`src/rtl/fb_text_writer.sv`:
```
// rtl/fb_text_writer.sv - character/clear command front end for the VGA frame-buffer write port
// Optional feature macro: FB_WR_INVERT_EN (adds cmd_invert, reverse-video glyphs)
module fb_text_writer #(
    parameter int COLS     = 80,
    parameter int ROWS     = 60,
    parameter int FB_WORDS = 9600,
    parameter int ADDR_W   = 14
) (
    input  logic              CLK_25,
    input  logic              Reset,
    input  logic              cmd_valid,
    output logic              cmd_ready,
    input  logic              cmd_clear,
    input  logic [6:0]        cmd_char,
    input  logic [6:0]        cmd_col,
    input  logic [5:0]        cmd_row,
    input  logic [31:0]       cmd_fill,
`ifdef FB_WR_INVERT_EN
    input  logic              cmd_invert,
`endif
    output logic [9:0]        font_addr,
    input  logic [7:0]        font_data,
    output logic [31:0]       WrData,
    output logic [ADDR_W-1:0] WrAddress,
    output logic              WrEn,
    output logic              err_range
);

    typedef enum logic [1:0] {
        S_IDLE  = 2'd0,
        S_FETCH = 2'd1,
        S_CLEAR = 2'd2
    } state_t;

    localparam logic [6:0]        COLS_L    = 7'(COLS);
    localparam logic [5:0]        ROWS_L    = 6'(ROWS);
    localparam logic [ADDR_W-1:0] ROW_PITCH = ADDR_W'(2 * COLS);
    localparam logic [ADDR_W-1:0] HALF_OFS  = ADDR_W'(COLS);
    localparam logic [ADDR_W-1:0] LAST_ADDR = ADDR_W'(FB_WORDS - 1);

    state_t              state_q, state_d;
    logic [3:0]          cnt_q, cnt_d;
    logic [6:0]          char_q, char_d;
    logic [ADDR_W-1:0]   base_q, base_d;
    logic [23:0]         pack_q, pack_d;
    logic [9:0]          font_addr_q, font_addr_d;
    logic [31:0]         wr_data_q, wr_data_d;
    logic [ADDR_W-1:0]   wr_addr_q, wr_addr_d;
    logic                wr_en_q, wr_en_d;
    logic                err_q, err_d;
    logic [7:0]          glyph_byte;
    logic [ADDR_W-1:0]   top_addr;
    logic                in_range;
    logic [1:0]          byte_idx;

    // Font bit 7 is the leftmost pixel, but the frame buffer puts the leftmost pixel in bit 0.
    function automatic logic [7:0] rev8(input logic [7:0] b);
        logic [7:0] r;
        for (int i = 0; i < 8; i++) begin
            r[i] = b[7-i];
        end
        return r;
    endfunction

`ifdef FB_WR_INVERT_EN
    logic inv_q, inv_d;

    // Reverse-video flag, captured with the rest of the command.
    always_ff @(posedge CLK_25 or posedge Reset) begin
        if (Reset) begin
            inv_q <= 1'b0;
        end else begin
            inv_q <= inv_d;
        end
    end

    // Mirror the glyph row and optionally invert it for reverse video.
    always_comb begin
        inv_d      = inv_q;
        glyph_byte = rev8(font_data) ^ {8{inv_q}};
        if (state_q == S_IDLE && cmd_valid && !cmd_clear) begin
            inv_d = cmd_invert;
        end
    end
`else
    // Mirror the glyph row into frame-buffer pixel order.
    always_comb begin
        glyph_byte = rev8(font_data);
    end
`endif

    // Command decode helpers: top-half word address and legality of a draw.
    always_comb begin
        top_addr = {{(ADDR_W-6){1'b0}}, cmd_row} * ROW_PITCH + {{(ADDR_W-7){1'b0}}, cmd_col};
        in_range = (cmd_col < COLS_L) && (cmd_row < ROWS_L);
        byte_idx = 2'(cnt_q - 4'd1);
    end

    // All sequential state, reset asynchronously so a mid-operation reset drops WrEn at once.
    always_ff @(posedge CLK_25 or posedge Reset) begin
        if (Reset) begin
            state_q     <= S_IDLE;
            cnt_q       <= 4'd0;
            char_q      <= 7'd0;
            base_q      <= '0;
            pack_q      <= 24'd0;
            font_addr_q <= 10'd0;
            wr_data_q   <= 32'd0;
            wr_addr_q   <= '0;
            wr_en_q     <= 1'b0;
            err_q       <= 1'b0;
        end else begin
            state_q     <= state_d;
            cnt_q       <= cnt_d;
            char_q      <= char_d;
            base_q      <= base_d;
            pack_q      <= pack_d;
            font_addr_q <= font_addr_d;
            wr_data_q   <= wr_data_d;
            wr_addr_q   <= wr_addr_d;
            wr_en_q     <= wr_en_d;
            err_q       <= err_d;
        end
    end

    // Next-state logic: accept in IDLE, walk the 8 glyph rows in FETCH, sweep the buffer in CLEAR.
    always_comb begin
        state_d     = state_q;
        cnt_d       = cnt_q;
        char_d      = char_q;
        base_d      = base_q;
        pack_d      = pack_q;
        font_addr_d = font_addr_q;
        wr_data_d   = wr_data_q;
        wr_addr_d   = wr_addr_q;
        wr_en_d     = 1'b0;
        err_d       = err_q;

        case (state_q)
            S_IDLE: begin
                if (cmd_valid) begin
                    if (cmd_clear) begin
                        state_d   = S_CLEAR;
                        wr_en_d   = 1'b1;
                        wr_addr_d = '0;
                        wr_data_d = cmd_fill;
                    end else if (in_range) begin
                        state_d     = S_FETCH;
                        cnt_d       = 4'd0;
                        char_d      = cmd_char;
                        base_d      = top_addr;
                        font_addr_d = {cmd_char, 3'd0};
                    end else begin
                        err_d = 1'b1;
                    end
                end
            end

            S_FETCH: begin
                cnt_d = cnt_q + 4'd1;
                // cnt_q counts cycles since accept minus one; row cnt_q+1 is addressed next.
                if (cnt_q < 4'd7) begin
                    font_addr_d = {char_q, 3'(cnt_q + 4'd1)};
                end
                // font_data in this cycle belongs to row cnt_q-1.
                if (cnt_q >= 4'd1 && cnt_q <= 4'd8) begin
                    if (byte_idx == 2'd3) begin
                        wr_en_d   = 1'b1;
                        wr_data_d = {glyph_byte, pack_q};
                        wr_addr_d = (cnt_q == 4'd4) ? base_q : base_q + HALF_OFS;
                    end else begin
                        pack_d[{byte_idx, 3'b000} +: 8] = glyph_byte;
                    end
                end
                if (cnt_q == 4'd9) begin
                    state_d = S_IDLE;
                end
            end

            S_CLEAR: begin
                if (wr_addr_q == LAST_ADDR) begin
                    state_d = S_IDLE;
                end else begin
                    wr_en_d   = 1'b1;
                    wr_addr_d = wr_addr_q + 1'b1;
                end
            end

            default: begin
                state_d = S_IDLE;
            end
        endcase
    end

    // Outputs come straight from registers; ready is simply "idle".
    always_comb begin
        cmd_ready = (state_q == S_IDLE);
        font_addr = font_addr_q;
        WrData    = wr_data_q;
        WrAddress = wr_addr_q;
        WrEn      = wr_en_q;
        err_range = err_q;
    end

endmodule

```
`config.mk`:
```
export PLATFORM = ihp-sg13g2
export DESIGN_NAME = fb_text_writer
export DESIGN_NICKNAME = d
export VERILOG_FILES = /design/src/rtl/fb_text_writer.sv
export SDC_FILE = /design/constraint.sdc
export NUM_CORES = 1
export LEC_CHECK = 0
export ABC_AREA = 1
export BUFFER_PORTS_ARGS = -buffer_cell sg13g2_buf_2
export CORE_MARGIN = 17
export CORE_UTILIZATION = 55
export CTS_CLUSTER_DIAMETER = 200
export DETAILED_ROUTE_END_ITERATION = 10
export PLACE_DENSITY = 0.9
export SYNTH_ARGS = -nofsm -noshare
export SYNTH_HDL_FRONTEND = slang
export SYNTH_SLANG_ARGS = --single-unit
```
`constraint.sdc`:
```
create_clock -name CLK_25 -period 3.8 [get_ports CLK_25]
set_clock_uncertainty 0.15 [all_clocks]
set_input_delay 1.14 -clock CLK_25 [delete_from_list [all_inputs] [get_ports CLK_25]]
set_output_delay 1.14 -clock CLK_25 [all_outputs]
set_load 0.02 [all_outputs]
```
==> metrics.txt, run 1 <==
internal power=between 3 and 4 mW; Via density=between 6 and 7; Nets=just under 900; detailed router's first-iteration violation count=307; critical path launch point type=input port; pins over their slew limit=0; I/O Pins=about 120; Seq/Total Area, Yosys=53.21%; ant diodes=0; P_leak=453.1 nW; cell count after synthesis=approximately 660; Hold Crit Start=pack_q[16]; Skew-Pair Late Insertion Delay=between 0.3 and 0.4 ns; register area=about 0.0053 mm2; Starting Density=56.44%; final worst slack=1.324 ns; gr busiest metal=Metal2; CTS Buffer Depth=2; Max Clk Rate=between 400 and 500 MHz; R2R Path End=WrData[1]; Register-to-Register Path Depth=10; Routed WL per cell=~24 um; Post-Place Worst Slack=0.9949 ns; Synthesized Nets=726; first-pass iteration count of the detailed router=4; # hold bufs at CTS=0; mapped cell area=between 0.01 and 0.015 mm2; post-CTS setup buffers=0; Max-Slew Margin vs Limit=between 80% and 90%; number of remaining DRC errors=0; Detailed Route WL=roughly 20,000 um; global-route wire length before repair=31,420 um; CP Cell Sequence=buf_2, nand2_1, inv_1, a22oi_1, nand4_1, nor2_1, buf_1, buf_1, buf_1, mux2_1; Tap Count=0; family with the most delay on the worst path=buffers and inverters; root buffer cell=buf_4; P&R area growth vs syn=16.18%; fin cells=just over 800; grt Metal3 use=about 14%; critical path buffer and inverter count=5; HPWL Detailed=roughly 16,000 um; vias in the first global route=approximately 4,800; Die X=around 170 um; GRT Metal2 Usage=25.09%; antenna violations before repair=0; clock network power share=between 10% and 20%; GRT Overall Usage=9.539%; Net Sw Power=roughly 1.4 mW; Power Dens Cells=approximately 390 mW/mm2; CP Class=input port to flip-flop; Worst Path Arrival=roughly 2.6 ns; Min-Delay Endpoint=pack_q[16]; share of power burned in registers=~55%; Syn Area/Cell=15.16 um2; fill count=between 800 and 900; final hold vios=0; Cell Rows=35; register bit total from synthesis=around 110; post-CTS sizing=0; routability-driven placement congestion ratio=0.5296; die area=0.02859 mm2; number of H-tree levels=4; port bufs=roughly 120; area occupied by multi-input gates=0.004013 mm2; maximum vdd ir drop=around 0.0086 V; clk slew on worst S/H paths=around 0.04 ns; Sink Count=109; outcome=complete, but fails checks; die height=between 150 and 200 um; Net Sw Frac=a little under a third; max incr delay on CP=between 0.2 and 0.25 ns; share of layout cells above drive strength 1=approximately a fifth; RSZ-0062 raised after global routing=false; Synth Warn #=1; most common cell after layout, fill and taps aside=o21ai_1; core area=about 0.018 mm2; most used cells in the layout excluding fill and tap cells=o21ai_1 (142), nand2_1 (137), buf_2 (122); largest net degree at the start of global routing=17; antenna-violating nets left=0; final setup violation count=0; RR Startpoint=cnt_q[1]; Tcrit/Tclk final=about 65%; WP data required=roughly 3.9 ns; CP Capture Type=flip-flop; max-cap violations=0; Worst Hold Class=flip-flop to flip-flop; CP dominant cell by count=buf_1; placed cells=roughly 810; pins over their fanout limit=1; CTS tree=built; clock buffer count from CTS=17; failing checks=max-fanout violations; grt Metal4 use=less than 1%; distinct cell type count after synthesis=31; Tightest Pin Transition=between 0.3 and 0.4 ns; fin crit period=2.476 ns; Vias=~5,000; setup slack, reg-to-reg=roughly 1.7 ns; GRT overflow=0; Comb pwr share=around a third; worst-path fanout max=6; slowest CP cell=nor2_1; hold path cells=2; setup tns final=0 ns
-- registers in the layout, indices dropped and copies added (netlist names) --
name and count:
WrAddress 14, WrData 32, WrEn 1, base_q 14
char_q 7, cnt_q 4, err_range 1, font_addr 10
pack_q 24, state_q 2
-- kinds of logic (layout without fill, tap and decap cells) --
kind of cell              after synthesis  in the layout  share of synthesized area (%)
xor gates and xnor gates               16             16                          2.314
and+or+nand+nor                       261            261                          21.33
DFF                                   109            109                          53.21
AOI/OAI and AO/OA                     175            175                          16.16
muxes                                   1              1                         0.1808
buffers and inverters                 100            265                          6.798
-- Yosys cell counts, drive strengths merged --
library cell | count | area share, %
nand2 | 142 | 10
mux2 | 1 | 0.18
nor2b | 1 | 0.090
a21oi | 25 | 2.4
or2 | 2 | 0.18
nor2 | 37 | 2.7
a22oi | 4 | 0.43
and3 | 3 | 0.38
o21ai | 142 | 13
inv | 65 | 3.7
nand3 | 27 | 2.4
xnor2 | 11 | 1.6
a221oi | 1 | 0.14
nand4 | 6 | 0.65
nand3b | 3 | 0.38
xor2 | 5 | 0.72
nand2b | 31 | 2.8
nor3 | 7 | 0.99
dfrbpq | 109 | 53
a21o | 3 | 0.38
buf | 35 | 3.1
nor4 | 2 | 0.22
-- tightest hold or removal path, stage by stage (launching register included) --
cell and delay, ns:
dfrbpq_1 0.18, nand2_1 0.04, o21ai_1 0.04
-- how the worst max path moves through the flow --
stage	from	to	slack, ns	cells after the start
after floorplan	Reset	WrAddress[0]	0.43	1
after global placement	cmd_clear	WrData[3]	1.05	9
after detailed placement	cmd_clear	WrData[1]	0.99	9
after CTS	cmd_clear	WrData[1]	1.34	9
after global routing	cmd_clear	WrData[1]	1.23	9
final	cmd_row[5]	base_q[0]	1.32	10
-- layout make-up --
class                   count  share of cell area [%]
clock inverters             3                  0.1401
flip-flops and latches    109                   45.80
multi-input cells         453                   34.42
inverters                  65                   3.175
repair buffers            180                   13.10
clock buffers              17                   3.361
-- metal layers --
| metal | up-vias | share of wire, % | wire, um |
|---|---|---|---|
| Metal2 | 2327 | 53 | 10790 |
| Metal1 | 2585 | - | - |
| Metal3 | 140 | 43 | 8686 |
| Metal5 | - | 0 | 0 |
| Metal4 | 0 | 3.5 | 715 |
-- power groups by stage --
stage | Clock (mW) | Combinational (mW) | Sequential [mW]
6_report | 0.586 | 1.45 | 2.50
5_1_grt | 0.638 | 1.61 | 2.54
3_5_place_dp | 0 | 1.45 | 2.51
2_1_floorplan | 0 | 0.857 | 2.62
4_1_cts | 0.598 | 1.46 | 2.50
3_3_place_gp | 0 | 1.39 | 2.49
-- stage by stage --
step / util (%) / instance area (um2) / hold WS, ns / total power, mW
3_5_place_dp: 63.28 / 11250 / 0.1295 / 3.960
6_report: 65.57 / 11660 / 0.1391 / 4.540
3_3_place_gp: 63.28 / 11250 / 0.1238 / 3.879
2_1_floorplan: - / 10040 / 0.1157 / 3.479
4_1_cts: 65.57 / 11660 / 0.1416 / 4.555
5_1_grt: 65.57 / 11660 / 0.1527 / 4.790
(Power assumes the default switching activity.)
==> inputs of run 2 (changes only) <==
--- a/config.mk
+++ b/config.mk
@@ -8,10 +8,10 @@
 export ABC_AREA = 1
 export BUFFER_PORTS_ARGS = -buffer_cell sg13g2_buf_2
 export CORE_MARGIN = 17
-export CORE_UTILIZATION = 55
+export CORE_UTILIZATION = 50
 export CTS_CLUSTER_DIAMETER = 200
 export DETAILED_ROUTE_END_ITERATION = 10
-export PLACE_DENSITY = 0.9
+export PLACE_DENSITY = 0.87
 export SYNTH_ARGS = -nofsm -noshare
 export SYNTH_HDL_FRONTEND = slang
 export SYNTH_SLANG_ARGS = --single-unit
==> constraint.sdc (replaced) <==
create_clock -name CLK_25 -period 2.2 [get_ports CLK_25]
set_clock_uncertainty 0.15 [all_clocks]
set_input_delay 0.66 -clock CLK_25 [delete_from_list [all_inputs] [get_ports CLK_25]]
set_output_delay 0.66 -clock CLK_25 [all_outputs]
set_load 0.02 [all_outputs]
==> run 2 against run 1 <==
The run still ends with max-fanout violations unresolved. Highest routed layer unchanged. Critical path depth fell by 1. Critical endpoint is now font_addr[3]. Sequential cell count did not move. Total power rose by 87%. Global-route usage fell by 0.96 points. Final cell count rose by 1.1%. First-iteration DRC count fell by 11%. Routed wire length fell by 2.3%.
==> metrics.txt, run 2 (synthesized netlist as in run 1, its figures left out) <==
vias in the first global route=4,852 (+0.79%); failing checks=max-fanout violations; Hold Crit Start=WrData[1]; critical path launch point type=input port; CTS tree=built; outcome=complete, but fails checks; placed cells=816 (+1.1%); family with the most delay on the worst path=simple AND/OR/NAND/NOR gates; pins over their fanout limit=1 (unchanged); CP Class=input port to flip-flop; GRT Overall Usage=8.578% (-0.96 points); Crit. path cell count=9 (-1); Cell Rows=36 (+2.9%); # hold bufs at CTS=0 (unchanged); Register-to-Register Path Depth=10 (unchanged); share of power burned in registers=50.8% (-4.3 points); Die X=175.7 um (+3.9%); Skew-Pair Late Insertion Delay=0.29 ns (-0.05 ns); final worst slack=0.4128 ns (-0.9114 ns); Comb pwr share=29.9% (-2.1 points); post-CTS sizing=0 (unchanged); max incr delay on CP=0.22 ns (about the same); pins over their slew limit=0 (unchanged); Tap Count=0 (unchanged); RSZ-0062 raised after global routing=false; max-cap violations=0 (unchanged); Vias=4,956 (-1.9%); I/O Pins=123 (unchanged); Worst Hold Class=flip-flop to flip-flop; detailed router's first-iteration violation count=272 (-11%); CP Cell Sequence=buf_2, nand2_1, inv_1, a22oi_1, nand4_1, nand2_1, nand2_1, buf_1, o21ai_1; Post-Place Worst Slack=0.1396 ns (-0.8553 ns); Via density=5.928 (-3.0%); most used cells in the layout excluding fill and tap cells=o21ai_1 (142), nand2_1 (137), buf_2 (126); RR Startpoint=WrAddress[0]; CP dominant cell by count=nand2_1; P&R area growth vs syn=20.56%; Power Dens Cells=701.2 mW/mm2 (+80%); Starting Density=52.26% (-4.2 points); clock buffer count from CTS=17 (unchanged); first-pass iteration count of the detailed router=4 (unchanged); port bufs=122 (unchanged); most common cell after layout, fill and taps aside=o21ai_1; R2R Path End=WrAddress[13]; die area=0.03086 mm2 (+7.9%); Core Util, Final=63.00% (-2.6 points); post-CTS setup buffers=0 (unchanged); number of H-tree levels=4 (unchanged); maximum vdd ir drop=0.01405 V (+64%); number of flip-flops under the largest register name=32 (unchanged); largest net degree at the start of global routing=17 (unchanged); global-route wire length before repair=30,800 um (-2.0%); antenna-violating nets left=0 (unchanged); routability-driven placement congestion ratio=0.5401 (+2.0%); share of layout cells above drive strength 1=19.62% (+0.51 points); final hold vios=0 (unchanged); internal power=6.039 mW (+91%); HPWL Detailed=15,590 um (-4.3%); hold path cells=2 (unchanged); antenna violations before repair=0 (unchanged); worst-path fanout max=8 (+2); total power=8.484 mW (+87%); core area=0.01920 mm2 (+8.0%); Max Clk Rate=around 560 MHz; Tightest Pin Transition=0.2888 ns (-0.07617 ns); clk slew on worst S/H paths=0.03 ns (about the same); fin crit period=1.787 ns; setup tns final=0 ns (unchanged); CTS Buffer Depth=2 (unchanged); Metal3 WL post-DR=8689 um (about the same); setup slack, reg-to-reg=0.47 ns (-1.25 ns); root buffer cell=buf_8; Sink Count=109 (unchanged); critical path buffer and inverter count=3 (-2); slowest CP cell=nand2_1; CP Capture Type=flip-flop; WL Metal2=10,410 um (-3.5%); Detailed Route WL=19,730 um (-2.3%); Net Sw Power=2.444 mW (+78%); WP data required=2.21 ns (-1.66 ns); die height=175.7 um (+3.9%); Net Sw Frac=28.81% (-1.5 points); routed length on Metal4=634 um (-11%); Nets=899 (+1.0%); Worst Path Arrival=1.80 ns (-0.75 ns); P_leak=531.0 nW (+17%); Max-Slew Margin vs Limit=88.48% (+3.0 points); fin cells=836 (+1.1%); number of remaining DRC errors=0 (unchanged); Worst setup endpoint=font_addr[3]; Tcrit/Tclk final=between 80% and 90%; GRT overflow=0 (unchanged); crit path from=cmd_row[3]; ant diodes=0 (unchanged); clock network power share=19.3% (+6.4 points); final setup violation count=0 (unchanged); Routed WL per cell=23.60 um (-3.3%)
## run 2: cell types whose count changed in the layout (fill, tap and decap cells not counted), sizes merged
cell	delta
buf	+9
## run 2: layout make-up
class | instances | area [um2]
Fill cell | 941 | 7105
Sequential cell | 109 | 5340
Multi-Input combinational cell | 453 | 4013
Timing Repair Buffer | 189 | 1608
Clock buffer | 17 | 749.3
Inverter | 65 | 372.0
Clock inverter | 3 | 16.33
## run 2: worst register-to-register path, delay by kind of cell, from the launching register on
| kind | cells | stage delay (ns) |
|---|---|---|
| AND/OR/NAND/NOR | 6 | 0.88 |
| AO/OA/AOI/OAI | 2 | 0.15 |
| flip-flops | 1 | 0.23 |
| buffers and inverters | 2 | 0.19 |
## run 2: stage by stage
stage / instance area, um2 / hold slack (ns)
3_3_place_gp: 11330 / 0.1249
5_1_grt: 12100 / 0.1512
3_5_place_dp: 11330 / 0.1300
2_1_floorplan: 10040 / 0.1157
4_1_cts: 12100 / 0.1393
6_report: 12100 / 0.1362
## run 2: worst min path at each step
stage / endpoint / slack, ns
after global routing: WrData[18] / 0.15
after floorplan: pack_q[0] / 0.12
after detailed placement: WrData[1] / 0.13
final: WrData[1] / 0.14
after CTS: WrData[1] / 0.14
after global placement: pack_q[9] / 0.12
## run 2: power by group through the flow
stage                     Clock [mW]  Sequential [mW]  Combinational (mW)
final                           1.63             4.31                2.54
after global routing            1.72             4.39                2.81
after CTS                       1.66             4.31                2.54
after detailed placement           0             4.33                2.50
after global placement             0             4.31                2.44
after floorplan                    0             4.52                1.48
## run 2: per-layer routing
| layer | GRT usage [%] | part of all wire (%) | vias to the layer above |
|---|---|---|---|
| Metal4 | 0.04387 | 3.2 | 0 |
| Metal2 | 21.74 | 53 | 2229 |
| Metal1 | - | - | 2605 |
| Metal5 | 0 | 0 | - |
| Metal3 | 13.47 | 44 | 122 |
==> inputs of run 3 (changes only) <==
==> constraint.sdc (replaced) <==
create_clock -name CLK_25 -period 1.5 [get_ports CLK_25]
set_clock_uncertainty 0.15 [all_clocks]
set_input_delay 0.45 -clock CLK_25 [delete_from_list [all_inputs] [get_ports CLK_25]]
set_output_delay 0.45 -clock CLK_25 [all_outputs]
set_load 0.02 [all_outputs]
==> run 3 against run 2 <==
Count of clock-buffer cells in the layout unchanged. Total power up 57%. Clock power up 49%. Critical path type is now flip-flop to flip-flop. Setup slack worse by 0.42 ns. The run ends with max-fanout violations, negative setup slack unresolved. Largest power group unchanged. Final area up 8.4%. Non-clock buffer count up 88. Critical path depth up 1. Utilization up 5.3 points. Global-route usage up 0.52 points. Register-to-register slack worse by 0.48 ns. Hold slack better by 0.00055 ns. Final cell count up 11%.
==> metrics.txt, run 3 (synthesized netlist as in run 1, its figures left out) <==
Vias=5,307 (+7.1%); pins over their slew limit=0 (unchanged); GRT overflow=0 (unchanged); CP dominant cell by count=nand4_1; detailed router's first-iteration violation count=291 (+7.0%); CP Class=flip-flop to flip-flop; port bufs=122 (unchanged); Worst Hold Class=flip-flop to flip-flop; Die X=175.7 um (unchanged); HPWL Detailed=16,300 um (+4.6%); Starting Density=52.26% (unchanged); clock buffer count from CTS=17 (unchanged); RSZ-0062 raised after global routing=true; Tap Count=0 (unchanged); final setup violation count=1 (+1); vias in the first global route=5,113 (+5.4%); share of layout cells above drive strength 1=23.70% (+4.1 points); failing checks=max-fanout violations, negative setup slack; Register-to-Register Path Depth=10 (unchanged); register area=0.005343 mm2 (about the same); fin cells=924 (+11%); antenna-violating nets left=0 (unchanged); CP Capture Type=flip-flop; number of flip-flops under the largest register name=32 (unchanged); Min-Delay Endpoint=font_addr[3]; maximum vdd ir drop=0.01054 V (-25%); P_leak=484.7 nW (-8.7%); setup tns final=-0.01108 ns (-0.01108 ns); antenna violations before repair=0 (unchanged); core area=0.01920 mm2 (unchanged); Tightest Pin Transition=0.3221 ns (+0.03336 ns); Detailed Route WL=21,530 um (+9.1%); number of H-tree levels=4 (unchanged); Max Clk Rate=between 600 and 700 MHz; total power=13.29 mW (+57%); clk slew on worst S/H paths=0.03 ns (about the same); final hold vios=0 (unchanged); final worst slack=-0.01108 ns (-0.4239 ns); die height=175.7 um (unchanged); I/O Pins=123 (unchanged); Power Dens Cells=1013 mW/mm2 (+44%); P&R area growth vs syn=30.72%; Hold Slack=0.1368 ns (+0.0005490 ns); RR Startpoint=WrAddress[9]; Hold Crit Start=font_addr[3]; WP data required=1.53 ns (-0.68 ns); most used cells in the layout excluding fill and tap cells=buf_2 (144), o21ai_1 (142), nand2_1 (134); family with the most delay on the worst path=simple AND/OR/NAND/NOR gates; slowest CP cell=nor4_1; Nets=987 (+9.8%); Via density=5.744 (-3.1%); placed cells=890 (+9.1%); Comb pwr share=34.2% (+4.3 points); max incr delay on CP=0.24 ns (+0.02 ns); Net Sw Power=3.868 mW (+58%); Max-Slew Margin vs Limit=87.15% (-1.3 points); CP Cell Sequence=inv_1, nand4_1, nor4_1, nand2b_2, nand4_1, nand2_2, buf_8, buf_1, and3_1, a21oi_2; Skew-Pair Late Insertion Delay=0.30 ns (about the same); hold path cells=2 (unchanged); number of remaining DRC errors=0 (unchanged); most common cell after layout, fill and taps aside=buf_2; largest net degree at the start of global routing=17 (unchanged); Tcrit/Tclk final=100.7%; critical path buffer and inverter count=3 (unchanged); Worst Path Arrival=1.54 ns (-0.26 ns); R2R Path End=WrAddress[5]; share of power burned in registers=47.5% (-3.3 points); max-cap violations=0 (unchanged); clock network power share=18.3% (-1.0 points); critical path launch point type=flip-flop; global-route wire length before repair=32,630 um (+5.9%); area occupied by multi-input gates=0.004066 mm2 (+1.3%); fill count=884 (-6.1%); root buffer cell=buf_8; Net Sw Frac=29.11% (+0.30 points); fin crit period=roughly 1.5 ns; pins over their fanout limit=1 (unchanged); ant diodes=0 (unchanged); routability-driven placement congestion ratio=0.5491 (+1.7%); outcome=complete, but fails checks; Sink Count=109 (unchanged); Cell Rows=36 (unchanged); die area=0.03086 mm2 (unchanged); GRT Overall Usage=9.098% (+0.52 points); Routed WL per cell=23.30 um (-1.3%); worst-path fanout max=7 (-1); CTS Buffer Depth=2 (unchanged); setup slack, reg-to-reg=-0.01 ns (-0.48 ns); internal power=9.419 mW (+56%); first-pass iteration count of the detailed router=4 (unchanged); CTS tree=built
[run 3: changes by cell type in the layout (fill, tap and decap cells not counted), sizes merged]
cell / change
buf: +88
[run 3: per-stage QoR]
step | util [%] | instance area (um2) | setup slack [ns]
after floorplan | - | 10040 | -0.01736
after global placement | 63.07 | 12110 | -0.1297
after detailed placement | 63.07 | 12110 | -0.2433
after CTS | 67.15 | 12890 | 0.01033
after global routing | 68.31 | 13120 | -0.1148
final | 68.31 | 13120 | -0.01108
[run 3: tightest hold or removal path, stage by stage (launching register included)]
cell      delay [ns]
dfrbpq_1        0.17
nand2_1         0.04
o21ai_1         0.04
[run 3: layout make-up]
class	instances	share of cell area, %
flip-flops and latches	109	40.73
clock inverters	3	0.1245
inverters	65	2.891
repair buffers	277	19.54
clock buffers	17	5.712
multi-input cells	453	31.00
[run 3: worst max path at each step]
stage / start / end / cells past startpoint
6_report: WrAddress[9] / WrAddress[5] / 10
5_1_grt: WrAddress[9] / WrAddress[5] / 10
4_1_cts: WrAddress[1] / WrAddress[12] / 10
3_5_place_dp: cmd_row[3] / char_q[2] / 10
3_3_place_gp: cmd_row[3] / char_q[6] / 10
2_1_floorplan: cmd_row[3] / base_q[12] / 8
[run 3: timing repair]
action | 4_1_cts | 5_1_grt
pin swaps | 2 | 9
hold buffers | 0 | 0
setup endpoints to repair | 2 | 50
setup buffers | 1 | 13
resized for setup | 2 | 29
[run 3: power groups by stage]
stage | clock (mW) | combinational (mW) | sequential [mW]
final | 2.43 | 4.54 | 6.32
after global routing | 2.56 | 4.95 | 6.42
after CTS | 2.46 | 4.20 | 6.31
after detailed placement | 0 | 4.15 | 6.33
after global placement | 0 | 4.01 | 6.30
after floorplan | 0 | 2.17 | 6.62
[run 3: per-layer routing]
| metal | wire length [um] | GRT usage [%] | vias to the layer above | share of wire [%] |
|---|---|---|---|---|
| Metal1 | - | - | 2779 | - |
| Metal2 | 11600 | 24.01 | 2352 | 54 |
| Metal3 | 8928 | 13.55 | 176 | 41 |
| Metal4 | 995 | 0.05849 | 0 | 4.6 |
| Metal5 | 0 | 0 | - | 0 |
